$ cat src/rtl/imm_gen_pipe_if.sv
// Stream interface for imm_gen_pipe: instruction in, immediate + format tag out.
// The imm_illegal signal exists only when IMMGEN_ILLEGAL_EN is defined.
interface imm_gen_pipe_if #(
    parameter int unsigned XLEN = 64
);
    logic            in_valid;
    logic            in_ready;
    logic [31:0]     instruction;
    logic            out_valid;
    logic            out_ready;
    logic [XLEN-1:0] imm_data;
    logic [2:0]      imm_fmt;
`ifdef IMMGEN_ILLEGAL_EN
    logic            imm_illegal;

    modport master (
        output in_valid, instruction, out_ready,
        input  in_ready, out_valid, imm_data, imm_fmt, imm_illegal
    );

    modport slave (
        input  in_valid, instruction, out_ready,
        output in_ready, out_valid, imm_data, imm_fmt, imm_illegal
    );
`else
    modport master (
        output in_valid, instruction, out_ready,
        input  in_ready, out_valid, imm_data, imm_fmt
    );

    modport slave (
        input  in_valid, instruction, out_ready,
        output in_ready, out_valid, imm_data, imm_fmt
    );
`endif
endinterface

$ cat src/rtl/imm_gen_pipe.sv
// Pipelined RV immediate generator with a 2-entry skid buffer.
// Decodes I/S/B/U/J/shift-amount immediates by full opcode, extends to XLEN and
// delivers {imm, fmt} over a valid/ready stream. in_ready is registered so there
// is no combinational path from out_ready back to the producer.
// Optional feature macro: IMMGEN_ILLEGAL_EN (adds imm_illegal, set for NONE entries).
module imm_gen_pipe #(
    parameter int unsigned XLEN = 64
) (
    input  logic               clk,
    input  logic               reset_n,
    input  logic               flush,
    imm_gen_pipe_if.slave      io
);

    localparam logic [2:0] FMT_NONE = 3'd0;
    localparam logic [2:0] FMT_I    = 3'd1;
    localparam logic [2:0] FMT_S    = 3'd2;
    localparam logic [2:0] FMT_B    = 3'd3;
    localparam logic [2:0] FMT_U    = 3'd4;
    localparam logic [2:0] FMT_J    = 3'd5;
    localparam logic [2:0] FMT_SH   = 3'd6;

    typedef enum logic [1:0] {
        EMPTY = 2'd0,
        ONE   = 2'd1,
        FULL  = 2'd2
    } state_t;

    state_t          state, state_nxt;
    logic            in_ready_q;

    logic [XLEN-1:0] head_imm, skid_imm;
    logic [2:0]      head_fmt, skid_fmt;

    logic [XLEN-1:0] dec_imm;
    logic [2:0]      dec_fmt;
    logic [63:0]     imm64;

    logic            accept, pop;
    logic            load_head_in, load_head_skid, load_skid;

    logic [31:0]     ins;
    logic [6:0]      opcode;
    logic [2:0]      funct3;

    assign ins    = io.instruction;
    assign opcode = ins[6:0];
    assign funct3 = ins[14:12];

    // Decode the presented instruction into a 64-bit immediate and a format tag;
    // the result is truncated to XLEN so XLEN=32 needs no zero-width replication.
    always_comb begin
        imm64   = '0;
        dec_fmt = FMT_NONE;
        case (opcode)
            7'b0010011: begin
                if (funct3 == 3'b001 || funct3 == 3'b101) begin
                    dec_fmt = FMT_SH;
                    if (XLEN == 64) imm64 = {58'd0, ins[25:20]};
                    else            imm64 = {59'd0, ins[24:20]};
                end else begin
                    dec_fmt = FMT_I;
                    imm64   = {{52{ins[31]}}, ins[31:20]};
                end
            end
            7'b0011011: begin
                if (funct3 == 3'b001 || funct3 == 3'b101) begin
                    dec_fmt = FMT_SH;
                    imm64   = {59'd0, ins[24:20]};
                end else begin
                    dec_fmt = FMT_I;
                    imm64   = {{52{ins[31]}}, ins[31:20]};
                end
            end
            7'b0000011, 7'b1100111: begin
                dec_fmt = FMT_I;
                imm64   = {{52{ins[31]}}, ins[31:20]};
            end
            7'b0100011: begin
                dec_fmt = FMT_S;
                imm64   = {{52{ins[31]}}, ins[31:25], ins[11:7]};
            end
            7'b1100011: begin
                dec_fmt = FMT_B;
                imm64   = {{51{ins[31]}}, ins[31], ins[7], ins[30:25], ins[11:8], 1'b0};
            end
            7'b0110111, 7'b0010111: begin
                dec_fmt = FMT_U;
                imm64   = {{32{ins[31]}}, ins[31:12], 12'd0};
            end
            7'b1101111: begin
                dec_fmt = FMT_J;
                imm64   = {{43{ins[31]}}, ins[31], ins[19:12], ins[20], ins[30:21], 1'b0};
            end
            default: begin
                dec_fmt = FMT_NONE;
                imm64   = '0;
            end
        endcase
        dec_imm = imm64[XLEN-1:0];
    end

    assign accept = io.in_valid & in_ready_q;
    assign pop    = io.out_valid & io.out_ready;

    // Next-state and buffer-load control; flush overrides any accept or pop.
    always_comb begin
        state_nxt      = state;
        load_head_in   = 1'b0;
        load_head_skid = 1'b0;
        load_skid      = 1'b0;
        if (flush) begin
            state_nxt = EMPTY;
        end else begin
            case (state)
                EMPTY: begin
                    if (accept) begin
                        state_nxt    = ONE;
                        load_head_in = 1'b1;
                    end
                end
                ONE: begin
                    if (accept && pop) begin
                        load_head_in = 1'b1;
                    end else if (accept) begin
                        state_nxt = FULL;
                        load_skid = 1'b1;
                    end else if (pop) begin
                        state_nxt = EMPTY;
                    end
                end
                FULL: begin
                    if (pop) begin
                        state_nxt      = ONE;
                        load_head_skid = 1'b1;
                    end
                end
                default: state_nxt = EMPTY;
            endcase
        end
    end

    // State register; in_ready is precomputed from the next state.
    always_ff @(posedge clk or negedge reset_n) begin
        if (!reset_n) begin
            state      <= EMPTY;
            in_ready_q <= 1'b1;
        end else begin
            state      <= state_nxt;
            in_ready_q <= (state_nxt != FULL);
        end
    end

    // Head/skid payload registers; contents hold when not loaded.
    always_ff @(posedge clk or negedge reset_n) begin
        if (!reset_n) begin
            head_imm <= '0;
            head_fmt <= '0;
            skid_imm <= '0;
            skid_fmt <= '0;
        end else begin
            if (load_head_in) begin
                head_imm <= dec_imm;
                head_fmt <= dec_fmt;
            end else if (load_head_skid) begin
                head_imm <= skid_imm;
                head_fmt <= skid_fmt;
            end
            if (load_skid) begin
                skid_imm <= dec_imm;
                skid_fmt <= dec_fmt;
            end
        end
    end

`ifdef IMMGEN_ILLEGAL_EN
    logic head_ill, skid_ill;

    // Illegal flag travels alongside its entry through the same head/skid path.
    always_ff @(posedge clk or negedge reset_n) begin
        if (!reset_n) begin
            head_ill <= 1'b0;
            skid_ill <= 1'b0;
        end else begin
            if (load_head_in)        head_ill <= (dec_fmt == FMT_NONE);
            else if (load_head_skid) head_ill <= skid_ill;
            if (load_skid)           skid_ill <= (dec_fmt == FMT_NONE);
        end
    end

    assign io.imm_illegal = head_ill;
`endif

    assign io.in_ready  = in_ready_q;
    assign io.out_valid = (state != EMPTY);
    assign io.imm_data  = head_imm;
    assign io.imm_fmt   = head_fmt;

endmodule
$ cat src/flat_wrapper.sv
// flat-port wrapper written by rule: the top's interface ports become plain ports
module imm_gen_pipe_flat 
#(
    parameter int unsigned XLEN = 64
)
  (clk, reset_n, flush, io_in_valid, io_instruction, io_out_ready, io_in_ready, io_out_valid, io_imm_data, io_imm_fmt);
  imm_gen_pipe_if #(.XLEN(XLEN)) io_i ();
  input  logic clk;
  input  logic reset_n;
  input  logic flush;
  input wire logic [$bits(io_i.in_valid)-1:0] io_in_valid;
  input wire logic [$bits(io_i.instruction)-1:0] io_instruction;
  input wire logic [$bits(io_i.out_ready)-1:0] io_out_ready;
  output wire logic [$bits(io_i.in_ready)-1:0] io_in_ready;
  output wire logic [$bits(io_i.out_valid)-1:0] io_out_valid;
  output wire logic [$bits(io_i.imm_data)-1:0] io_imm_data;
  output wire logic [$bits(io_i.imm_fmt)-1:0] io_imm_fmt;
  assign io_i.in_valid = io_in_valid;
  assign io_i.instruction = io_instruction;
  assign io_i.out_ready = io_out_ready;
  assign io_in_ready = io_i.in_ready;
  assign io_out_valid = io_i.out_valid;
  assign io_imm_data = io_i.imm_data;
  assign io_imm_fmt = io_i.imm_fmt;
  imm_gen_pipe #(.XLEN(XLEN)) u_core (.clk(clk), .reset_n(reset_n), .flush(flush), .io(io_i));
endmodule
$ cat config.mk
export PLATFORM = ihp-sg13g2
export DESIGN_NAME = imm_gen_pipe_flat
export DESIGN_NICKNAME = d
export VERILOG_FILES = /design/src/rtl/imm_gen_pipe_if.sv /design/src/rtl/imm_gen_pipe.sv /design/src/flat_wrapper.sv
export SDC_FILE = /design/constraint.sdc
export NUM_CORES = 1
export LEC_CHECK = 0
export ABC_CLOCK_PERIOD_IN_PS = 1200
export BUFFER_PORTS_ARGS = -buffer_cell sg13g2_buf_1
export CORE_ASPECT_RATIO = 0.8
export CORE_MARGIN = 17
export CORE_UTILIZATION = 53
export DETAILED_ROUTE_END_ITERATION = 6
export PLACE_DENSITY = 0.81
export RECOVER_POWER = 100
export SLEW_MARGIN = 25
export SYNTH_ARGS = -nofsm -noshare
export SYNTH_HDL_FRONTEND = slang
export SYNTH_SLANG_ARGS = --single-unit
$ cat constraint.sdc
create_clock -name clk -period 1.2 [get_ports clk]
set_input_delay 0.06 -clock clk [delete_from_list [all_inputs] [get_ports clk]]
set_output_delay 0.06 -clock clk [all_outputs]
set_load 0.05 [all_outputs]
==> run_results.csv, run 1 <==
group,metric,value,unit
run_status,status,"complete, but fails checks",
run_status,violations,"fanout limit, setup timing",
worst_setup_path,cpMostUsedCell,"buf_2",
yosys,synth.net_count,450,
yosys,synth_compound_area_share,14.2,%
yosys,synthMuxAreaShare,1.94,%
worst_setup_path,cp_top_family,"simple AND/OR/NAND/NOR gates",
routing,drc_errors,0,
power,vdd_ir_drop_max,14.2,mV
global_route,grt.total_usage,9.92,%
sta,fmax,809,MHz
yosys,synth-main-ff-cell,"dfrbpq_1",
worst_setup_path,end_kind,"register",
placed_design,dp_cells,528,
sta,maxSlewViolCount,0,
clocking,cts_max_level,4,
floorplan,dieArea,0.0212,mm²
routing,antenna_left,0,
sta,skew,0.00562,ns
placed_design,dp_hpwl,11900,µm
power,power_density,741,mW/mm²
yosys,synth_xor_area_share,0,%
yosys,synth_top_area_share,54.5,%
clocking,cts_num_sinks,73,
global_route,grt_max_degree,17,
sta,holdWs,0.000815,ns
floorplan,coreArea,0.0117,mm²
floorplan,die_h,134,µm
yosys,yosys.area_share.simple,20.4,%
floorplan,io_pins,106,
sta,rsz0062_at_grt,"yes",
global_route,grt_pass1_vias,3521,
cells_and_area,nFillCells,514,
worst_setup_path,arrival,1.41,ns
global_route,grt.metal4_usage,0.198,%
global_route,grtUsagemetal3,15.8,%
cells_and_area,syn_to_final_growth,29.0,%
global_route,grt_pass1_wl,23900,µm
yosys,synth_common_cells,"nand2_1, dfrbpq_1, a22oi_1",
sta,tightest_slew,0.233,ns
routing,routed_wl,15800,µm
floorplan,nWellTaps,0,
yosys,synth_area_leaders,"dfrbpq_1, nand2_1, a22oi_1, nand3_1, buf_1",
worst_setup_path,path_buf_inv,3,
cells_and_area,drive_gt1_share,10.5,%
clocking,cts_tree,"done",
sta,slew-limit-headroom,90.7,%
worst_setup_path,crit_fanout,8,
power,power,0.00627,W
clocking,cts_max_path_buffers,2,
sta,finalHoldViolations,0,
placed_design,port_buffers,105,
cells_and_area,final_util,72.3,%
floorplan,rows,25,
worst_setup_path,crit_slowest_cell,"dfrbpq_1",
yosys,synth_comb_area_leader,"simple AND/OR/NAND/NOR gates",
worst_setup_path,critPathLaunchType,"register",
yosys,synthesis.area,0.00656,mm²
worst_setup_path,slowest_delay,0.17,ns
yosys,yosysMostFrequentCell,"nand2_1",
cells_and_area,final_cell_count_no_fill,582,
yosys,synth_top_cell_by_area,"dfrbpq_1",
worst_setup_path,crit_chain,"nand2b_2, nor4_2, buf_2, nor2_2, buf_2, buf_8, a22oi_1, nand3_1",
yosys,synth_seq_cells,73,
sta,drv_fanout,1,
sta,period_minus_slack,1.24,ns
routing,firstDrtPassIters,5,
routing,avgRoutedWirePerCell,27.1,µm
floorplan,fp.dieW,158,µm
yosys,synth.distinct_cells,25,
routing,num_vias,3621,
job,drv_cap,0,
yosys,synth-seq-area-share,54.5,%
yosys,avgSynthCellArea,15.9,µm²
cells_and_area,final_nets,614,
clocking,cts_buffers,17,
placed_design,place_ws,-0.00790,ns
power,power.leakage,266,nW
clocking,clk_pin_slew,0.03,ns
global_route,grtUsagemetal2,25.0,%
hold_path,worst_hold_path_type,"input port to async pin",
clocking,clock_latency,0.33,ns
worst_setup_path,cp.required,1.38,ns
sta,setup_violations,2,
sta,setup_slack,-0.0362,ns
cells_and_area,diodes,0,
routing,drtIter0Drc,392,
yosys,ys_warn_count,1,
routing,vias_per_cell,6.22,
clocking,cts_root_buffer,"buf_4",
yosys,syn_inst,413,
floorplan,initial_utilization,56.1,%
sta,final.period_utilization,103,%
placed_design,gp_congestion,0.594,
worst_setup_path,criticalPathCategory,"register to register",
global_route,busiest_layer,"Metal2",
global_route,antenna_found_initial,0,
global_route,grt_remaining_overflow,0,
[timing repair]
action | in CTS | in global routing
gates resized for setup | 3 | 33
pin swaps | 0 | 15
setup buffers | 0 | 6
hold buffers | 25 | 0
endpoints found under the hold margin | 49 | 0
setup endpoints to repair | 13 | 59
[layer usage]
metal,wire (µm),part of all wire [%],vias up
Metal5,34,0.22,-
Metal4,763,4.8,3
Metal3,7130,45,169
Metal2,7840,50,1654
Metal1,-,-,1795
[worst reg2reg max path: stages, from the launching register on]
cell and delay (ns):
dfrbpq_1 0.17, nand2b_2 0.14, nor4_2 0.17, buf_2 0.14, nor2_2 0.05, buf_2 0.09, buf_8 0.08, a22oi_1 0.08
nand3_1 0.15
[cells by family after synthesis]
group / after synthesis
buf+inv: 83
mux: 7
simple gates: 158
flops: 73
compound gates: 92
[path summary, 6_finish.rpt]
kind | start | end | slack [ns] | cells after the start
worst min-delay path | reset_n | u_core.io.imm_data[16] | 0.0008 | 1
worst max register to register | u_core.io.in_ready | u_core.io.imm_data[12] | -0.04 | 8
max in group asynchronous | reset_n | u_core.io.imm_data[28] | 0.69 | 3
min in group clk | io_out_ready | u_core.state[1] | 0.09 | 3
worst max-delay path | u_core.io.in_ready | u_core.io.imm_data[12] | -0.04 | 8
worst min register to register | u_core.skid_fmt[0] | u_core.skid_fmt[0] | 0.28 | 2
[through the flow]
step,cell area (µm²),TNS (ns)
after floorplan,6560,0
after global placement,7470,0
after detailed placement,7470,-0.0120
after CTS,8320,0
after global routing,8460,-1.03
final,8460,-0.0416
[area by class of cell]
class                           instances  area [µm²]  area share, %
Clock buffer                           17         392           4.63
Inverter                               30         163           1.93
Multi-Input combinational cell        257        2430           28.7
Clock inverter                          7        38.1          0.450
Timing Repair Buffer                  198        1860           22.0
Sequential cell                        73        3580           42.3
[power breakdown]
| group | internal [W] | total, W | switching (W) |
|---|---|---|---|
| Combinational | 0.000285 | 0.000805 | 0.000520 |
| Clock | 0.00102 | 0.00168 | 0.000659 |
| Sequential | 0.00368 | 0.00378 | 0.000107 |
[cells in the final DEF, fill, tap and decap left out, drive strengths merged]
cell type,Yosys,final
nand3,35,35
mux2,7,7
nand2b,7,7
and2,1,1
or4,2,2
o21ai,29,29
nor4,4,4
and3,5,5
a21oi,13,13
buf,53,190
dfrbpq,73,73
dlygate4sd3,0,25
nand4,6,6
nor3,1,1
nand2,78,78
nand3b,1,1
nor2b,4,4
inv,30,37
nor2,13,13
a22oi,50,50
or2,1,1
[sequential cells by signal, summed over array words and instances, names as in the netlist]
register,cells
u_core.skid_imm,32
u_core.io.imm_data,32
u_core.io.in_ready,1
u_core.io.imm_fmt,3
u_core.state,2
u_core.skid_fmt,3
Note: power is estimated with default switching activity, not from simulation.
==> run 2, diff against run 1 <==
- RECOVER_POWER: 100 -> 50
- SKIP_CTS_REPAIR_TIMING: not set -> 1
==> run 2 against run 1 <==
Compared with the run above: the flow finishes with violations (hold timing, fanout limit); final cell count is 0.69% lower; global-route usage is 0.41 points lower; total power is 0.24% lower; combinational power is 2% lower.
==> run_results.csv, run 2 (synthesis gave the netlist of run 1 again) <==
group,metric,value,unit
clocking,cts_root_buffer,"buf_4",
worst_setup_path,r2r_slack,0.06,ns
worst_setup_path,cpMostUsedCell,"nand2b_2",
sta,drv_fanout,1,
hold_path,worst_hold_path_type,"input port to register",
cells_and_area,layout_common_cells,"buf_1, nand2_1, dfrbpq_1",
power,p_sw,0.00128,W
power,power.leakage,269,nW
cells_and_area,syn_to_final_growth,27.8,%
routing,num_vias,3582,
sta,tightest_slew,0.231,ns
sta,final.period_utilization,95.0,%
floorplan,rows,25,
routing,drtIter0Drc,342,
hold_path,hold_depth,3,
cells_and_area,diodes,0,
cells_and_area,drive_gt1_share,10.9,%
routing,drc_errors,0,
placed_design,dp_cells,528,
hold_path,min_to,"u_core.skid_imm[62]",
power,p_sw_share,20.5,%
routing,antenna_left,0,
sta,finalHoldViolations,1,
cells_and_area,multi_input_area,0.00244,mm²
routing,vias_per_cell,6.20,
routing,routed_wl,15600,µm
clocking,clock_latency,0.33,ns
sta,holdWs,-0.00198,ns
worst_setup_path,cp.required,1.41,ns
power,p_clk_share,26.9,%
sta,skew,0.00569,ns
worst_setup_path,path_buf_inv,2,
global_route,grt_max_degree,17,
clocking,clk_pin_slew,0.03,ns
global_route,antenna_found_initial,0,
global_route,grt_pass1_vias,3406,
worst_setup_path,reg2reg_to,"u_core.io.imm_data[23]",
floorplan,dieArea,0.0212,mm²
cells_and_area,final_nets,610,
worst_setup_path,critPathLaunchType,"register",
routing,avgRoutedWirePerCell,27.0,µm
cells_and_area,final_cell_count_no_fill,578,
power,vdd_ir_drop_max,10.7,mV
routing,firstDrtPassIters,4,
sta,slew-limit-headroom,90.8,%
floorplan,nWellTaps,0,
floorplan,io_pins,106,
power,p_int,0.00497,W
run_status,status,"complete, but fails checks",
global_route,grt_remaining_overflow,0,
global_route,grt.total_usage,9.52,%
cells_and_area,nFillCells,521,
sta,setup_tns,0,ns
sta,rsz0062_at_grt,"yes",
sta,setup_violations,0,
clocking,cts_num_sinks,73,
power,pwr-share-seq,60.5,%
worst_setup_path,cp_top_family,"simple AND/OR/NAND/NOR gates",
worst_setup_path,rr_startpoint,"u_core.io.in_ready",
clocking,cts_tree,"done",
power,power_frac_comb,12.6,%
worst_setup_path,slowest_delay,0.17,ns
sta,fmax,877,MHz
job,drv_cap,0,
worst_setup_path,end_kind,"register",
placed_design,dp_hpwl,11900,µm
clocking,cts_max_level,4,
sta,maxSlewViolCount,0,
power,power_density,745,mW/mm²
hold_path,hp-start,"io_instruction[31]",
floorplan,initial_utilization,56.1,%
worst_setup_path,rr_worst_depth,7,
clocking,cts_buffers,17,
worst_setup_path,crit_slowest_cell,"dfrbpq_1",
worst_setup_path,criticalPathCategory,"register to register",
cells_and_area,layout_commonest_cell,"buf_1",
worst_setup_path,crit_fanout,8,
global_route,grt_pass1_wl,22800,µm
clocking,cts_max_path_buffers,2,
worst_setup_path,crit_chain,"nand2b_2, nor4_2, buf_2, nand2_2, nand2b_2, buf_8, nand3_1",
floorplan,coreArea,0.0117,mm²
worst_setup_path,arrival,1.35,ns
cells_and_area,regArea,0.00358,mm²
placed_design,port_buffers,105,
placed_design,gp_congestion,0.594,
sta,period_minus_slack,1.14,ns
floorplan,die_h,134,µm
run_status,violations,"hold timing, fanout limit",
floorplan,fp.dieW,158,µm
## run 2: worst max-delay path by stage
stage | start | end | cells past startpoint
floorplan | u_core.state[0] | u_core.skid_imm[30] | 6
global placement | u_core.state[0] | u_core.skid_imm[16] | 6
detailed placement | u_core.state[0] | u_core.skid_imm[15] | 6
CTS | u_core.state[0] | u_core.skid_imm[15] | 6
global route | u_core.io.imm_data[62] | io_imm_data[51] | 3
finish | u_core.io.in_ready | u_core.io.imm_data[23] | 7
## run 2: cell type report
class	count	share of cell area, %
multi-input combinational	257	29.1
inverter	30	1.97
timing repair buffer	194	21.2
clock buffer	17	4.67
clock inverter	7	0.454
sequential	73	42.7
## run 2: per-layer routing
| layer | global-route usage, % | wire length, µm | up-vias |
|---|---|---|---|
| Metal5 | 0 | 11 | - |
| Metal4 | 0 | 798 | 4 |
| Metal3 | 15.4 | 7000 | 150 |
| Metal2 | 23.8 | 7790 | 1643 |
| Metal1 | - | - | 1785 |
## run 2: metrics by stage
step | setup WS [ns] | hold WS, ns | power (W) | area, µm² | utilization, %
after floorplan | 0.140 | 0.116 | 0.00427 | 6560 | -
after global placement | 0.0600 | 0.237 | 0.00450 | 7470 | 63.8
after detailed placement | -0.00790 | 0.237 | 0.00453 | 7470 | 63.8
after CTS | -0.0251 | -0.109 | 0.00620 | 7900 | 67.5
after global routing | -0.0430 | 0.00709 | 0.00645 | 8390 | 71.7
final | 0.0595 | -0.00198 | 0.00625 | 8390 | 71.7
## run 2: worst reg2reg max path: stages (launching register included)
cell      delay, ns
dfrbpq_1       0.17
nand2b_2       0.14
nor4_2         0.17
buf_2          0.14
nand2_2        0.07
nand2b_2       0.17
buf_8          0.12
nand3_1        0.04
## run 2: power by group through the flow
stage | combinational, W | sequential (W) | clock (W)
final | 0.000787 | 0.00378 | 0.00168
after global routing | 0.000845 | 0.00380 | 0.00180
after CTS | 0.000721 | 0.00378 | 0.00170
after detailed placement | 0.000719 | 0.00381 | 0
after global placement | 0.000698 | 0.00380 | 0
after floorplan | 0.000340 | 0.00393 | 0
